### config.mk
export PLATFORM = ihp-sg13g2
export DESIGN_NAME = button_event_classifier
export DESIGN_NICKNAME = d
export VERILOG_FILES = /design/src/rtl/button_event_classifier.sv
export SDC_FILE = /design/constraint.sdc
export NUM_CORES = 1
export LEC_CHECK = 0
export BUFFER_PORTS_ARGS = -buffer_cell sg13g2_buf_2
export CAP_MARGIN = 20
export CORE_AREA = 25 25 91 94
export CTS_CLUSTER_DIAMETER = 120
export DETAILED_ROUTE_END_ITERATION = 16
export DIE_AREA = 0 0 116 119
export GPL_TIMING_DRIVEN = 1
export HOLD_SLACK_MARGIN = 0.06
export PLACE_DENSITY = 0.54
export SYNTH_ARGS = -nofsm -noshare
export SYNTH_HDL_FRONTEND = slang
export SYNTH_SLANG_ARGS = --single-unit
### constraint.sdc
create_clock -name clk_i -period 1.4 [get_ports clk_i]
set_clock_uncertainty 0.1 [all_clocks]
set_input_delay 0.07 -clock clk_i [delete_from_list [all_inputs] [get_ports clk_i]]
set_output_delay 0.07 -clock clk_i [all_outputs]
set_load 0.02 [all_outputs]
### src/rtl/button_event_classifier.sv
// button_event_classifier
//
// Turns the clean, debounced button level into one-cycle event strobes for
// the control logic: press/release edges plus short, long and double press
// classification. Everything is timed in clock cycles of clk_i.
//
// Parameters
//   LONG_CYCLES : hold length (cycles from press_pulse_o) at which
//                 long_press_o fires; must be >= 2.
//   GAP_CYCLES  : window (cycles from release_pulse_o) in which a second
//                 press makes a double press; must be >= 2.
//   CNT_WIDTH   : counter width; must hold max(LONG_CYCLES, GAP_CYCLES) - 1.
//
// Ports
//   clk_i           : clock, rising edge.
//   rst_i           : asynchronous, active-high reset.
//   in_i            : debounced level, 1 = pressed, synchronous to clk_i.
//   press_pulse_o   : one-cycle strobe per 0->1 edge of in_i.
//   release_pulse_o : one-cycle strobe per 1->0 edge of in_i.
//   short_press_o   : one-cycle strobe for a single short press.
//   long_press_o    : one-cycle strobe when a hold reaches LONG_CYCLES.
//   double_press_o  : one-cycle strobe when a second press is released.
//   busy_o          : high while a press sequence is being classified.
//
// Handshake: there is none. in_i is a plain level sampled every cycle and
// every output is a registered strobe/level with no back-pressure; a
// consumer must act on a strobe in the single cycle it is high.
module button_event_classifier #(
  parameter int unsigned LONG_CYCLES = 20,
  parameter int unsigned GAP_CYCLES  = 8,
  parameter int unsigned CNT_WIDTH   = 8
) (
  input  logic clk_i,
  input  logic rst_i,
  input  logic in_i,
  output logic press_pulse_o,
  output logic release_pulse_o,
  output logic short_press_o,
  output logic long_press_o,
  output logic double_press_o,
  output logic busy_o
);

  typedef enum logic [2:0] {
    S_IDLE      = 3'd0,
    S_PRESS1    = 3'd1,
    S_LONG_HOLD = 3'd2,
    S_WAIT2     = 3'd3,
    S_PRESS2    = 3'd4
  } state_e;

  localparam logic [CNT_WIDTH-1:0] LONG_LAST = CNT_WIDTH'(LONG_CYCLES - 1);
  localparam logic [CNT_WIDTH-1:0] GAP_LAST  = CNT_WIDTH'(GAP_CYCLES - 1);
  localparam logic [CNT_WIDTH-1:0] CNT_ONE   = CNT_WIDTH'(1);

  state_e               state_q, state_d;
  logic [CNT_WIDTH-1:0] cnt_q, cnt_d;
  logic                 in_d_q;
  logic                 rise, fall;

  logic short_d, long_d, double_d, busy_d;

  // Edge detection against the previous sample. in_d_q resets to 0, so a
  // level held high through reset release is seen as a fresh press.
  assign rise = in_i & ~in_d_q;
  assign fall = ~in_i & in_d_q;

  // Next-state / strobe logic. Edge checks come before the counter checks
  // in PRESS1 and WAIT2 so that a release or re-press landing on the same
  // edge as a threshold wins over the threshold.
  always_comb begin
    state_d  = state_q;
    cnt_d    = cnt_q;
    short_d  = 1'b0;
    long_d   = 1'b0;
    double_d = 1'b0;

    unique case (state_q)
      S_IDLE: begin
        if (rise) begin
          state_d = S_PRESS1;
          cnt_d   = '0;
        end
      end

      S_PRESS1: begin
        if (fall) begin
          state_d = S_WAIT2;
          cnt_d   = '0;
        end else if (cnt_q == LONG_LAST) begin
          long_d  = 1'b1;
          state_d = S_LONG_HOLD;
        end else begin
          cnt_d = cnt_q + CNT_ONE;
        end
      end

      // A long press is fully reported already; its release only ends it.
      S_LONG_HOLD: begin
        if (fall) begin
          state_d = S_IDLE;
        end
      end

      S_WAIT2: begin
        if (rise) begin
          state_d = S_PRESS2;
        end else if (cnt_q == GAP_LAST) begin
          short_d = 1'b1;
          state_d = S_IDLE;
        end else begin
          cnt_d = cnt_q + CNT_ONE;
        end
      end

      // Hold time of the second press is deliberately not tracked.
      S_PRESS2: begin
        if (fall) begin
          double_d = 1'b1;
          state_d  = S_IDLE;
        end
      end

      default: begin
        state_d = S_IDLE;
        cnt_d   = '0;
      end
    endcase
  end

  // busy rises together with press_pulse (next state already non-idle) and
  // falls one cycle after the terminal strobe (current state still
  // non-idle in the cycle the strobe is shown). A back-to-back re-press in
  // IDLE keeps it high without a gap.
  assign busy_d = (state_q != S_IDLE) || (state_d != S_IDLE);

  always_ff @(posedge clk_i or posedge rst_i) begin
    if (rst_i) begin
      state_q         <= S_IDLE;
      cnt_q           <= '0;
      in_d_q          <= 1'b0;
      press_pulse_o   <= 1'b0;
      release_pulse_o <= 1'b0;
      short_press_o   <= 1'b0;
      long_press_o    <= 1'b0;
      double_press_o  <= 1'b0;
      busy_o          <= 1'b0;
    end else begin
      state_q         <= state_d;
      cnt_q           <= cnt_d;
      in_d_q          <= in_i;
      press_pulse_o   <= rise;
      release_pulse_o <= fall;
      short_press_o   <= short_d;
      long_press_o    <= long_d;
      double_press_o  <= double_d;
      busy_o          <= busy_d;
    end
  end

endmodule

==> flow_summary.toml, run 1 <==
[global_route]
overflow = 0
grt_pass1_wl_um = 4615
track_usage_pct = 3.117
grt_max_degree = 9
grt_antenna_before_repair = 0
grt_pass1_vias = 782

[layout]
final_cell_mix = "dfrbpq_1 (18), buf_2 (13), inv_1 (12), o21ai_1 (12)"
final_area_um2 = 1829
layout-drive-gt1-share_pct = 15.70
layout_commonest_cell = "dfrbpq_1"
antenna_cells = 0
n_fill_cell = 262
multi_input_area_um2 = 680.4
nNetsFinal = 124
synthToLayoutAreaGrowth_pct = 10.41
regArea_um2 = 881.8

[sta]
timing.hold.ws_ns = 0.2343
finalHoldViolations = 0
rsz0062_at_grt = "false"
fin_crit_sh_pct = 88.45
slew_headroom_pct = 91.06
min_period_ns = 1.238
fin_tns_setup_ns = 0
fmax_mhz = 807.5
worst_pin_slew_ns = 0.2242
setup-violations-final = 0
slew_violations = 0
drv_fanout = 0

[floorplan]
die_w_um = 116
ios = 9
core_um2 = 4195
die_y_um = 119
row_count = 17
tap_cells = 0
die_area_um2 = 13800
initial_core_util_pct = 39.49

[setup_path]
critPathKind = "in -> reg"
critPathMaxFanout = 5
endpoint_kind = "register"
critPathRequiredTime_ns = 1.36
start_kind = "input port"
critPathArrivalTime_ns = 1.20

[synth]
synth.distinct_cells = 28
syn_inst = 101
synth_area_per_cell_um2 = 16.40
yosys_warnings = 1
ys_ff_latch = 18
mappedNetlistNets = 104
ys_seq_area_share_pct = 53.23
synth_area_um2 = 1657

[drt]
drtIter0Drc = 59
drc = 0
via_count = 774
wire_per_inst_um = 22.68
ant_nets = 0
wl_metal3_um = 1216
vias_per_cell = 6.397
wl_metal4_um = 115
routed_wl_um = 2744
drtPass1Iterations = 4
top_layer = "Metal4"
wl_metal2_um = 1412

[pwr]
ir_drop_v = 0.003140
leakage_uw = 0.1543
p_per_area_nw_per_um2 = 779.2
p_total_uw = 1425

[clock_network]
clkLatencyLatePin_ns = 0.19
clock_sinks = 18
h-tree-depth = 2
clkTransAtPathRegs_ns = 0.06
root_buffer = "buf_2"
cts_buffers = 5
cts_resized = 0
clock_path_buffers = 2
tritoncts = "done"

[placement]
post_dp_cell_area_um2 = 1740
port_buffers = 8
place.gp.congestion = 0.4587
place_hpwl_um = 2045

[worst_hold_path]
hold_class = "reg -> reg"

[outcome]
outcome = "finished, final reports clean"

[flow_run]
cap_violations = 0
[logic make-up after synthesis]
group	after synthesis	synth area share (%)
compound gates	24	14.56
simple gates	45	26.51
flops	18	53.23
buf+inv	14	5.696
[power by group]
part	switching, uW	internal [uW]
sequential	73.9	826
combinational	209	126
clock	115	75.3
[Yosys cell counts, drive strengths merged]
library cell  number  area [um2]
a21o               1       12.70
o21ai             12       108.9
nor2               9       68.95
and4               1       14.52
nand3b             3       38.10
a22oi              2       21.70
and3               1       12.70
nand4              1       10.89
and2               1       9.072
inv               11       61.69
nor4               1       21.77
a21oi              7       68.95
or3                1       12.70
nand2b             2       23.59
dfrbpq            18       881.8
nor2b              3       30.84
a221oi             2       29.03
nand2              8       58.06
or4                2       29.03
nand3              7       63.50
buf                3       32.66
nor3               5       45.36
[per-layer routing]
metal,track usage (%),vias to the layer above
Metal5,0,-
Metal4,0,0
Metal3,4.624,24
Metal2,8.325,347
Metal1,-,403
[worst max-delay path, stage by stage]
cell and delay (ns):
dlygate4sd3_1 0.36, buf_2 0.08, nand2b_2 0.14, o21ai_1 0.18, buf_1 0.15, nor2_1 0.05, o21ai_1 0.09, o21ai_1 0.07
[stage by stage]
| step | util [%] | setup slack (ns) | cells |
|---|---|---|---|
| after floorplan | - | 0.3805 | 101 |
| after global placement | 41.48 | 0.2292 | 112 |
| after detailed placement | 41.48 | 0.2597 | 112 |
| after CTS | 43.60 | 0.1719 | 121 |
| after global routing | 43.60 | 0.09625 | 121 |
| final | 43.60 | 0.1616 | 121 |
[registers in the layout, indices dropped and copies added, names as in the netlist]
| register | cells |
|---|---|
| cnt_q | 8 |
| short_press_o | 1 |
| state_q | 3 |
| double_press_o | 1 |
| in_d_q | 1 |
| long_press_o | 1 |
| release_pulse_o | 1 |
| press_pulse_o | 1 |
| busy_o | 1 |
[layout make-up]
| class | instances | share of cell area, % |
|---|---|---|
| Clock buffer | 5 | 2.480 |
| Clock inverter | 2 | 0.5952 |
| Inverter | 11 | 3.373 |
| Multi-Input combinational cell | 69 | 37.20 |
| Sequential cell | 18 | 48.21 |
| Timing Repair Buffer | 16 | 8.135 |
[path summary, 6_finish.rpt]
| path | cells past startpoint | start | endpoint | slack, ns |
|---|---|---|---|---|
| worst max-delay path | 8 | in_i | cnt_q[4] | 0.16 |
| min in group asynchronous | 3 | rst_i | long_press_o | 0.43 |
| worst min-delay path | 2 | cnt_q[2] | cnt_q[2] | 0.23 |
| worst max register to register | 5 | cnt_q[0] | cnt_q[0] | 0.23 |
| worst min register to register | 2 | cnt_q[2] | cnt_q[2] | 0.23 |
| max in group asynchronous | 4 | rst_i | state_q[2] | 0.47 |
[what timing repair did]
item,CTS,global route
endpoints found under the hold margin,6,0
hold buffers,2,0
setup buffers,0,0
(Power assumes the default switching activity.)
==> inputs of run 2 (changes only) <==
--- a/config.mk
+++ b/config.mk
@@ -14,6 +14,7 @@
 export GPL_TIMING_DRIVEN = 1
 export HOLD_SLACK_MARGIN = 0.06
 export PLACE_DENSITY = 0.54
+export REMOVE_ABC_BUFFERS = 1
 export SYNTH_ARGS = -nofsm -noshare
 export SYNTH_HDL_FRONTEND = slang
 export SYNTH_SLANG_ARGS = --single-unit
==> run 2 against run 1 <==
  * Core utilization decreased by 0.13 points
  * Cell count decreased by 0.83%
  * Critical path type unchanged
  * Design area down 0.30%
  * Hold slack got worse by 0.0054 ns
  * Global-route usage decreased by 0.22 points
  * Sequential share of layout area increased by 0.14 points
  * Setup slack got worse by 0.041 ns
  * Non-clock buffer count down 1
  * Power grew 0.24%
  * Clock power barely moved
  * Largest power group unchanged
  * Maximum frequency decreased by 3.2%
  * Routed wire length shrank 2.8%
==> flow_summary.toml, run 2 (same netlist as run 1, synthesis figures left out) <==
[outcome]
outcome = "finished, final reports clean"

[clock_network]
tritoncts = "done"
clkTransAtPathRegs_ns = 0.06
root_buffer = "buf_2"
clock_path_buffers = 2
clock_sinks = 18
clkLatencyLatePin_ns = 0.19
cts_buffers = 5
h-tree-depth = 2

[layout]
layout-drive-gt1-share_pct = 16.67
largest_register_ffs = 8
nNetsFinal = 123
regArea_um2 = 881.8
final_cell_mix = "dfrbpq_1 (18), buf_2 (14), inv_1 (12), o21ai_1 (12)"
largest_register = "cnt_q"
top_regs = "cnt_q (8), state_q (3)"
layout_commonest_cell = "dfrbpq_1"
synthToLayoutAreaGrowth_pct = 10.08
n_fill_cell = 259
multi_input_area_um2 = 680.4
antenna_cells = 0

[global_route]
track_usage_pct = 2.898
grt_pass1_vias = 740
grt_max_degree = 9
grt_antenna_before_repair = 0
grt_util_metal4_pct = 0
overflow = 0
grt_use_metal3_pct = 4.726
grt_util_metal2_pct = 7.170
busiest_layer = "Metal2"
grt_pass1_wl_um = 4320

[worst_hold_path]
hold_class = "reg -> reg"
hold_start = "in_d_q"
hold_depth = 2
whs_endpoint = "double_press_o"

[drt]
wl_metal2_um = 1374
drtPass1Iterations = 4
wire_per_inst_um = 22.22
routed_wl_um = 2666
ant_nets = 0
drtIter0Drc = 54
wl_metal3_um = 1232
wl_metal4_um = 59
via_count = 765
drc = 0
vias_per_cell = 6.375

[setup_path]
critPathKind = "in -> reg"
reg2reg_slack_ns = 0.15
critPathArrivalTime_ns = 1.26
timing.rr.start = "state_q[0]"
r2r_cells = 5
start_kind = "input port"
critPathRequiredTime_ns = 1.38
endpoint_kind = "register"
critPathMaxFanout = 6
regToRegEndpoint = "cnt_q[3]"

[sta]
worst_pin_slew_ns = 0.3368
fin_tns_setup_ns = 0
drv_fanout = 0
min_period_ns = 1.279
fin_crit_sh_pct = 91.35
finalHoldViolations = 0
slew_headroom_pct = 86.57
slew_violations = 0
rsz0062_at_grt = "false"
fin_ws_ns = 0.1211
fmax_mhz = 781.9
setup-violations-final = 0

[floorplan]
initial_core_util_pct = 39.49
ios = 9
die_w_um = 116
core_um2 = 4195
row_count = 17
die_area_um2 = 13800
tap_cells = 0
die_y_um = 119

[pwr]
ir_drop_v = 0.003537
p_per_area_nw_per_um2 = 783.4
leakage_uw = 0.1547

[placement]
place.gp.congestion = 0.4601
place_hpwl_um = 1975
pre_cts_slack_ns = 0.1825
port_buffers = 8

[flow_run]
cap_violations = 0
[run 2: per-layer routing]
metal   part of all wire (%)  up-vias
Metal1                     -      404
Metal2                    52      344
Metal3                    46       17
Metal4                   2.2        0
Metal5                     0        -
[run 2: cell type report]
type | instances | area share [%]
Sequential cell | 18 | 48.36
Multi-Input combinational cell | 69 | 37.31
Timing Repair Buffer | 15 | 7.861
Inverter | 11 | 3.383
Clock buffer | 5 | 2.488
Clock inverter | 2 | 0.5970
[run 2: critical path, cell delays in order]
cell,delay (ns)
dlygate4sd3_1,0.36
buf_2,0.08
nand2b_2,0.14
o21ai_1,0.30
nor2_2,0.16
nand3b_1,0.07
a22oi_1,0.07
[run 2: power by group]
group	internal, uW	total, uW	switching [uW]
sequential	827	900	73.6
combinational	126	341	215
clock	75.2	187	112
total	1030	1430	401
[run 2: repair_timing]
item	4_1_cts	5_1_grt
setup buffers	0	1
resized for setup	0	0
endpoints found under the setup margin	0	3
hold buffers	2	0
endpoints found under the hold margin	7	0
[run 2: how the worst max path moves through the flow]
stage               startpoint  endpoint  slack [ns]  cells past startpoint
floorplan               in_d_q  cnt_q[1]        0.34                      5
detailed placement  state_q[0]  cnt_q[4]        0.18                      5
CTS                       in_i  cnt_q[2]        0.06                      7
finish                    in_i  cnt_q[3]        0.12                      7
global route        state_q[0]  cnt_q[4]        0.03                      5
global placement    state_q[0]  cnt_q[3]        0.13                      5
[run 2: through the flow]
step / util, % / cell area [um2] / hold WS [ns] / total power, uW / cells
3_5_place_dp: 41.13 / 1725 / 0.07501 / 1233 / 110
2_1_floorplan: - / 1624 / 0.002230 / 1140 / 98
5_1_grt: 43.47 / 1823 / 0.2372 / 1507 / 120
6_report: 43.47 / 1823 / 0.2290 / 1429 / 120
4_1_cts: 43.25 / 1814 / 0.2256 / 1422 / 119
3_3_place_gp: 41.13 / 1725 / 0.07493 / 1235 / 110
==> inputs of run 3 (changes only) <==
--- a/config.mk
+++ b/config.mk
@@ -7,13 +7,13 @@
 export LEC_CHECK = 0
 export BUFFER_PORTS_ARGS = -buffer_cell sg13g2_buf_2
 export CAP_MARGIN = 20
-export CORE_AREA = 25 25 91 94
+export CORE_AREA = 25 25 88 91
 export CTS_CLUSTER_DIAMETER = 120
 export DETAILED_ROUTE_END_ITERATION = 16
-export DIE_AREA = 0 0 116 119
+export DIE_AREA = 0 0 113 116
 export GPL_TIMING_DRIVEN = 1
 export HOLD_SLACK_MARGIN = 0.06
-export PLACE_DENSITY = 0.54
+export PLACE_DENSITY = 0.65
 export REMOVE_ABC_BUFFERS = 1
 export SYNTH_ARGS = -nofsm -noshare
 export SYNTH_HDL_FRONTEND = slang
==> run 3 against run 2 <==
  * Die area shrank 5.0%
  * Flip-flop and latch count unchanged
  * Power grew 1.1%
  * Global-route usage grew 0.30 points
  * Critical path depth rose by 1
  * Critical path type unchanged
  * Critical endpoint is now cnt_q[2]
  * Highest routed layer unchanged
==> flow_summary.toml, run 3 (same netlist as run 1, synthesis figures left out) <==
[outcome]
outcome = "finished, final reports clean"

[sta]
rsz0062_at_grt = "false"
min_period_ns = 1.274
fin_tns_setup_ns = 0
worst_pin_slew_ns = 0.2321
timing.hold.ws_ns = 0.2358
setup-violations-final = 0
slew_headroom_pct = 90.74
fmax_mhz = 784.7
fin_crit_sh_pct = 91.03
finalHoldViolations = 0
fin_ws_ns = 0.1256
drv_fanout = 0
slew_violations = 0

[layout]
largest_register = "cnt_q"
nNetsFinal = 123
multi_input_area_um2 = 680.4
antenna_cells = 0
top_regs = "cnt_q (8), state_q (3)"
layout-drive-gt1-share_pct = 15.83
synthToLayoutAreaGrowth_pct = 9.967
n_fill_cell = 243
regArea_um2 = 881.8
largest_register_ffs = 8
final_cell_mix = "dfrbpq_1 (18), buf_2 (13), inv_1 (12), o21ai_1 (12)"
layout_commonest_cell = "dfrbpq_1"

[floorplan]
initial_core_util_pct = 41.31
die_area_um2 = 13110
die_y_um = 116
die_w_um = 113
ios = 9
tap_cells = 0
core_um2 = 4010
row_count = 17

[drt]
wl_metal2_um = 1498
drtPass1Iterations = 4
vias_per_cell = 6.508
drtIter0Drc = 42
wl_metal4_um = 79
wl_metal3_um = 1195
routed_wl_um = 2773
ant_nets = 0
via_count = 781
wire_per_inst_um = 23.11
drc = 0

[global_route]
overflow = 0
track_usage_pct = 3.194
grt_pass1_vias = 790
busiest_layer = "Metal2"
grt_max_degree = 9
grt_util_metal2_pct = 7.947
grt_util_metal4_pct = 0.07032
grt_antenna_before_repair = 0
grt_pass1_wl_um = 4622
grt_use_metal3_pct = 5.039

[flow_run]
cap_violations = 0

[setup_path]
start_kind = "input port"
critPathKind = "in -> reg"
endpoint_kind = "register"
reg2reg_slack_ns = 0.22
critPathArrivalTime_ns = 1.25
r2r_cells = 6
critPathMaxFanout = 5
critPathRequiredTime_ns = 1.37

[placement]
pre_cts_slack_ns = 0.2513
place_hpwl_um = 2063
place.gp.congestion = 0.4893
port_buffers = 8

[clock_network]
clock_sinks = 18
clkLatencyLatePin_ns = 0.19
hold_buffers = 2
tritoncts = "done"
root_buffer = "buf_2"
h-tree-depth = 2
cts_resized = 0
cts_buffers = 5
cts.repair_timing.setup_buffer_count = 0
clkTransAtPathRegs_ns = 0.06
clock_path_buffers = 2

[pwr]
ir_drop_v = 0.006295
power.switching_uw = 416.8
seqPwrFrac_pct = 62.4
p_per_area_nw_per_um2 = 792.8
swShare_pct = 28.86
p_int_uw = 1027
leakage_uw = 0.1435
p_total_uw = 1444
clkPwrFrac_pct = 13.1
combPwrFrac_pct = 24.4

[worst_hold_path]
hold_class = "reg -> reg"
hold_depth = 2
==> run 3: cell types whose count changed in the layout (fill, tap and decap cells not counted) <==
cell / delta
buf_2: -1
buf_1: +1
==> run 3: final cells by class <==
class / count / area share [%]
clock buffers: 5 / 2.490
clock inverters: 2 / 0.5976
repair buffers: 15 / 7.769
flip-flops and latches: 18 / 48.41
inverters: 11 / 3.386
multi-input cells: 69 / 37.35
==> run 3: power groups by stage <==
stage                     Combinational (uW)  Sequential, uW  Clock (uW)
after global placement                   331             909           0
after floorplan                          242             899           0
after detailed placement                 341             913           0
after CTS                                348             900         201
final                                    353             901         190
after global routing                     397             911         226
==> run 3: worst paths after layout <==
kind,from,to
min in group asynchronous,rst_i,short_press_o
worst max register to register,in_d_q,cnt_q[2]
worst min-delay path,cnt_q[7],cnt_q[7]
worst min register to register,cnt_q[7],cnt_q[7]
worst max-delay path,in_i,cnt_q[2]
max in group asynchronous,rst_i,cnt_q[1]
==> run 3: routing by layer <==
layer	up-vias	part of all wire, %
Metal1	404	-
Metal2	357	54
Metal3	20	43
Metal4	0	2.8
Metal5	-	0
==> run 3: worst max-delay path, stage by stage <==
cell	delay [ns]
dlygate4sd3_1	0.36
buf_2	0.08
nand2b_2	0.14
o21ai_1	0.18
buf_1	0.16
a21oi_1	0.06
nor3_1	0.11
o21ai_1	0.09
==> run 3: metrics by stage <==
| step | area (um2) | util (%) | instances |
|---|---|---|---|
| 6_report | 1822 | 45.43 | 120 |
| 5_1_grt | 1822 | 45.43 | 120 |
| 4_1_cts | 1822 | 45.43 | 120 |
| 3_5_place_dp | 1733 | 43.21 | 111 |
| 3_3_place_gp | 1733 | 43.21 | 111 |
| 2_1_floorplan | 1624 | - | 98 |
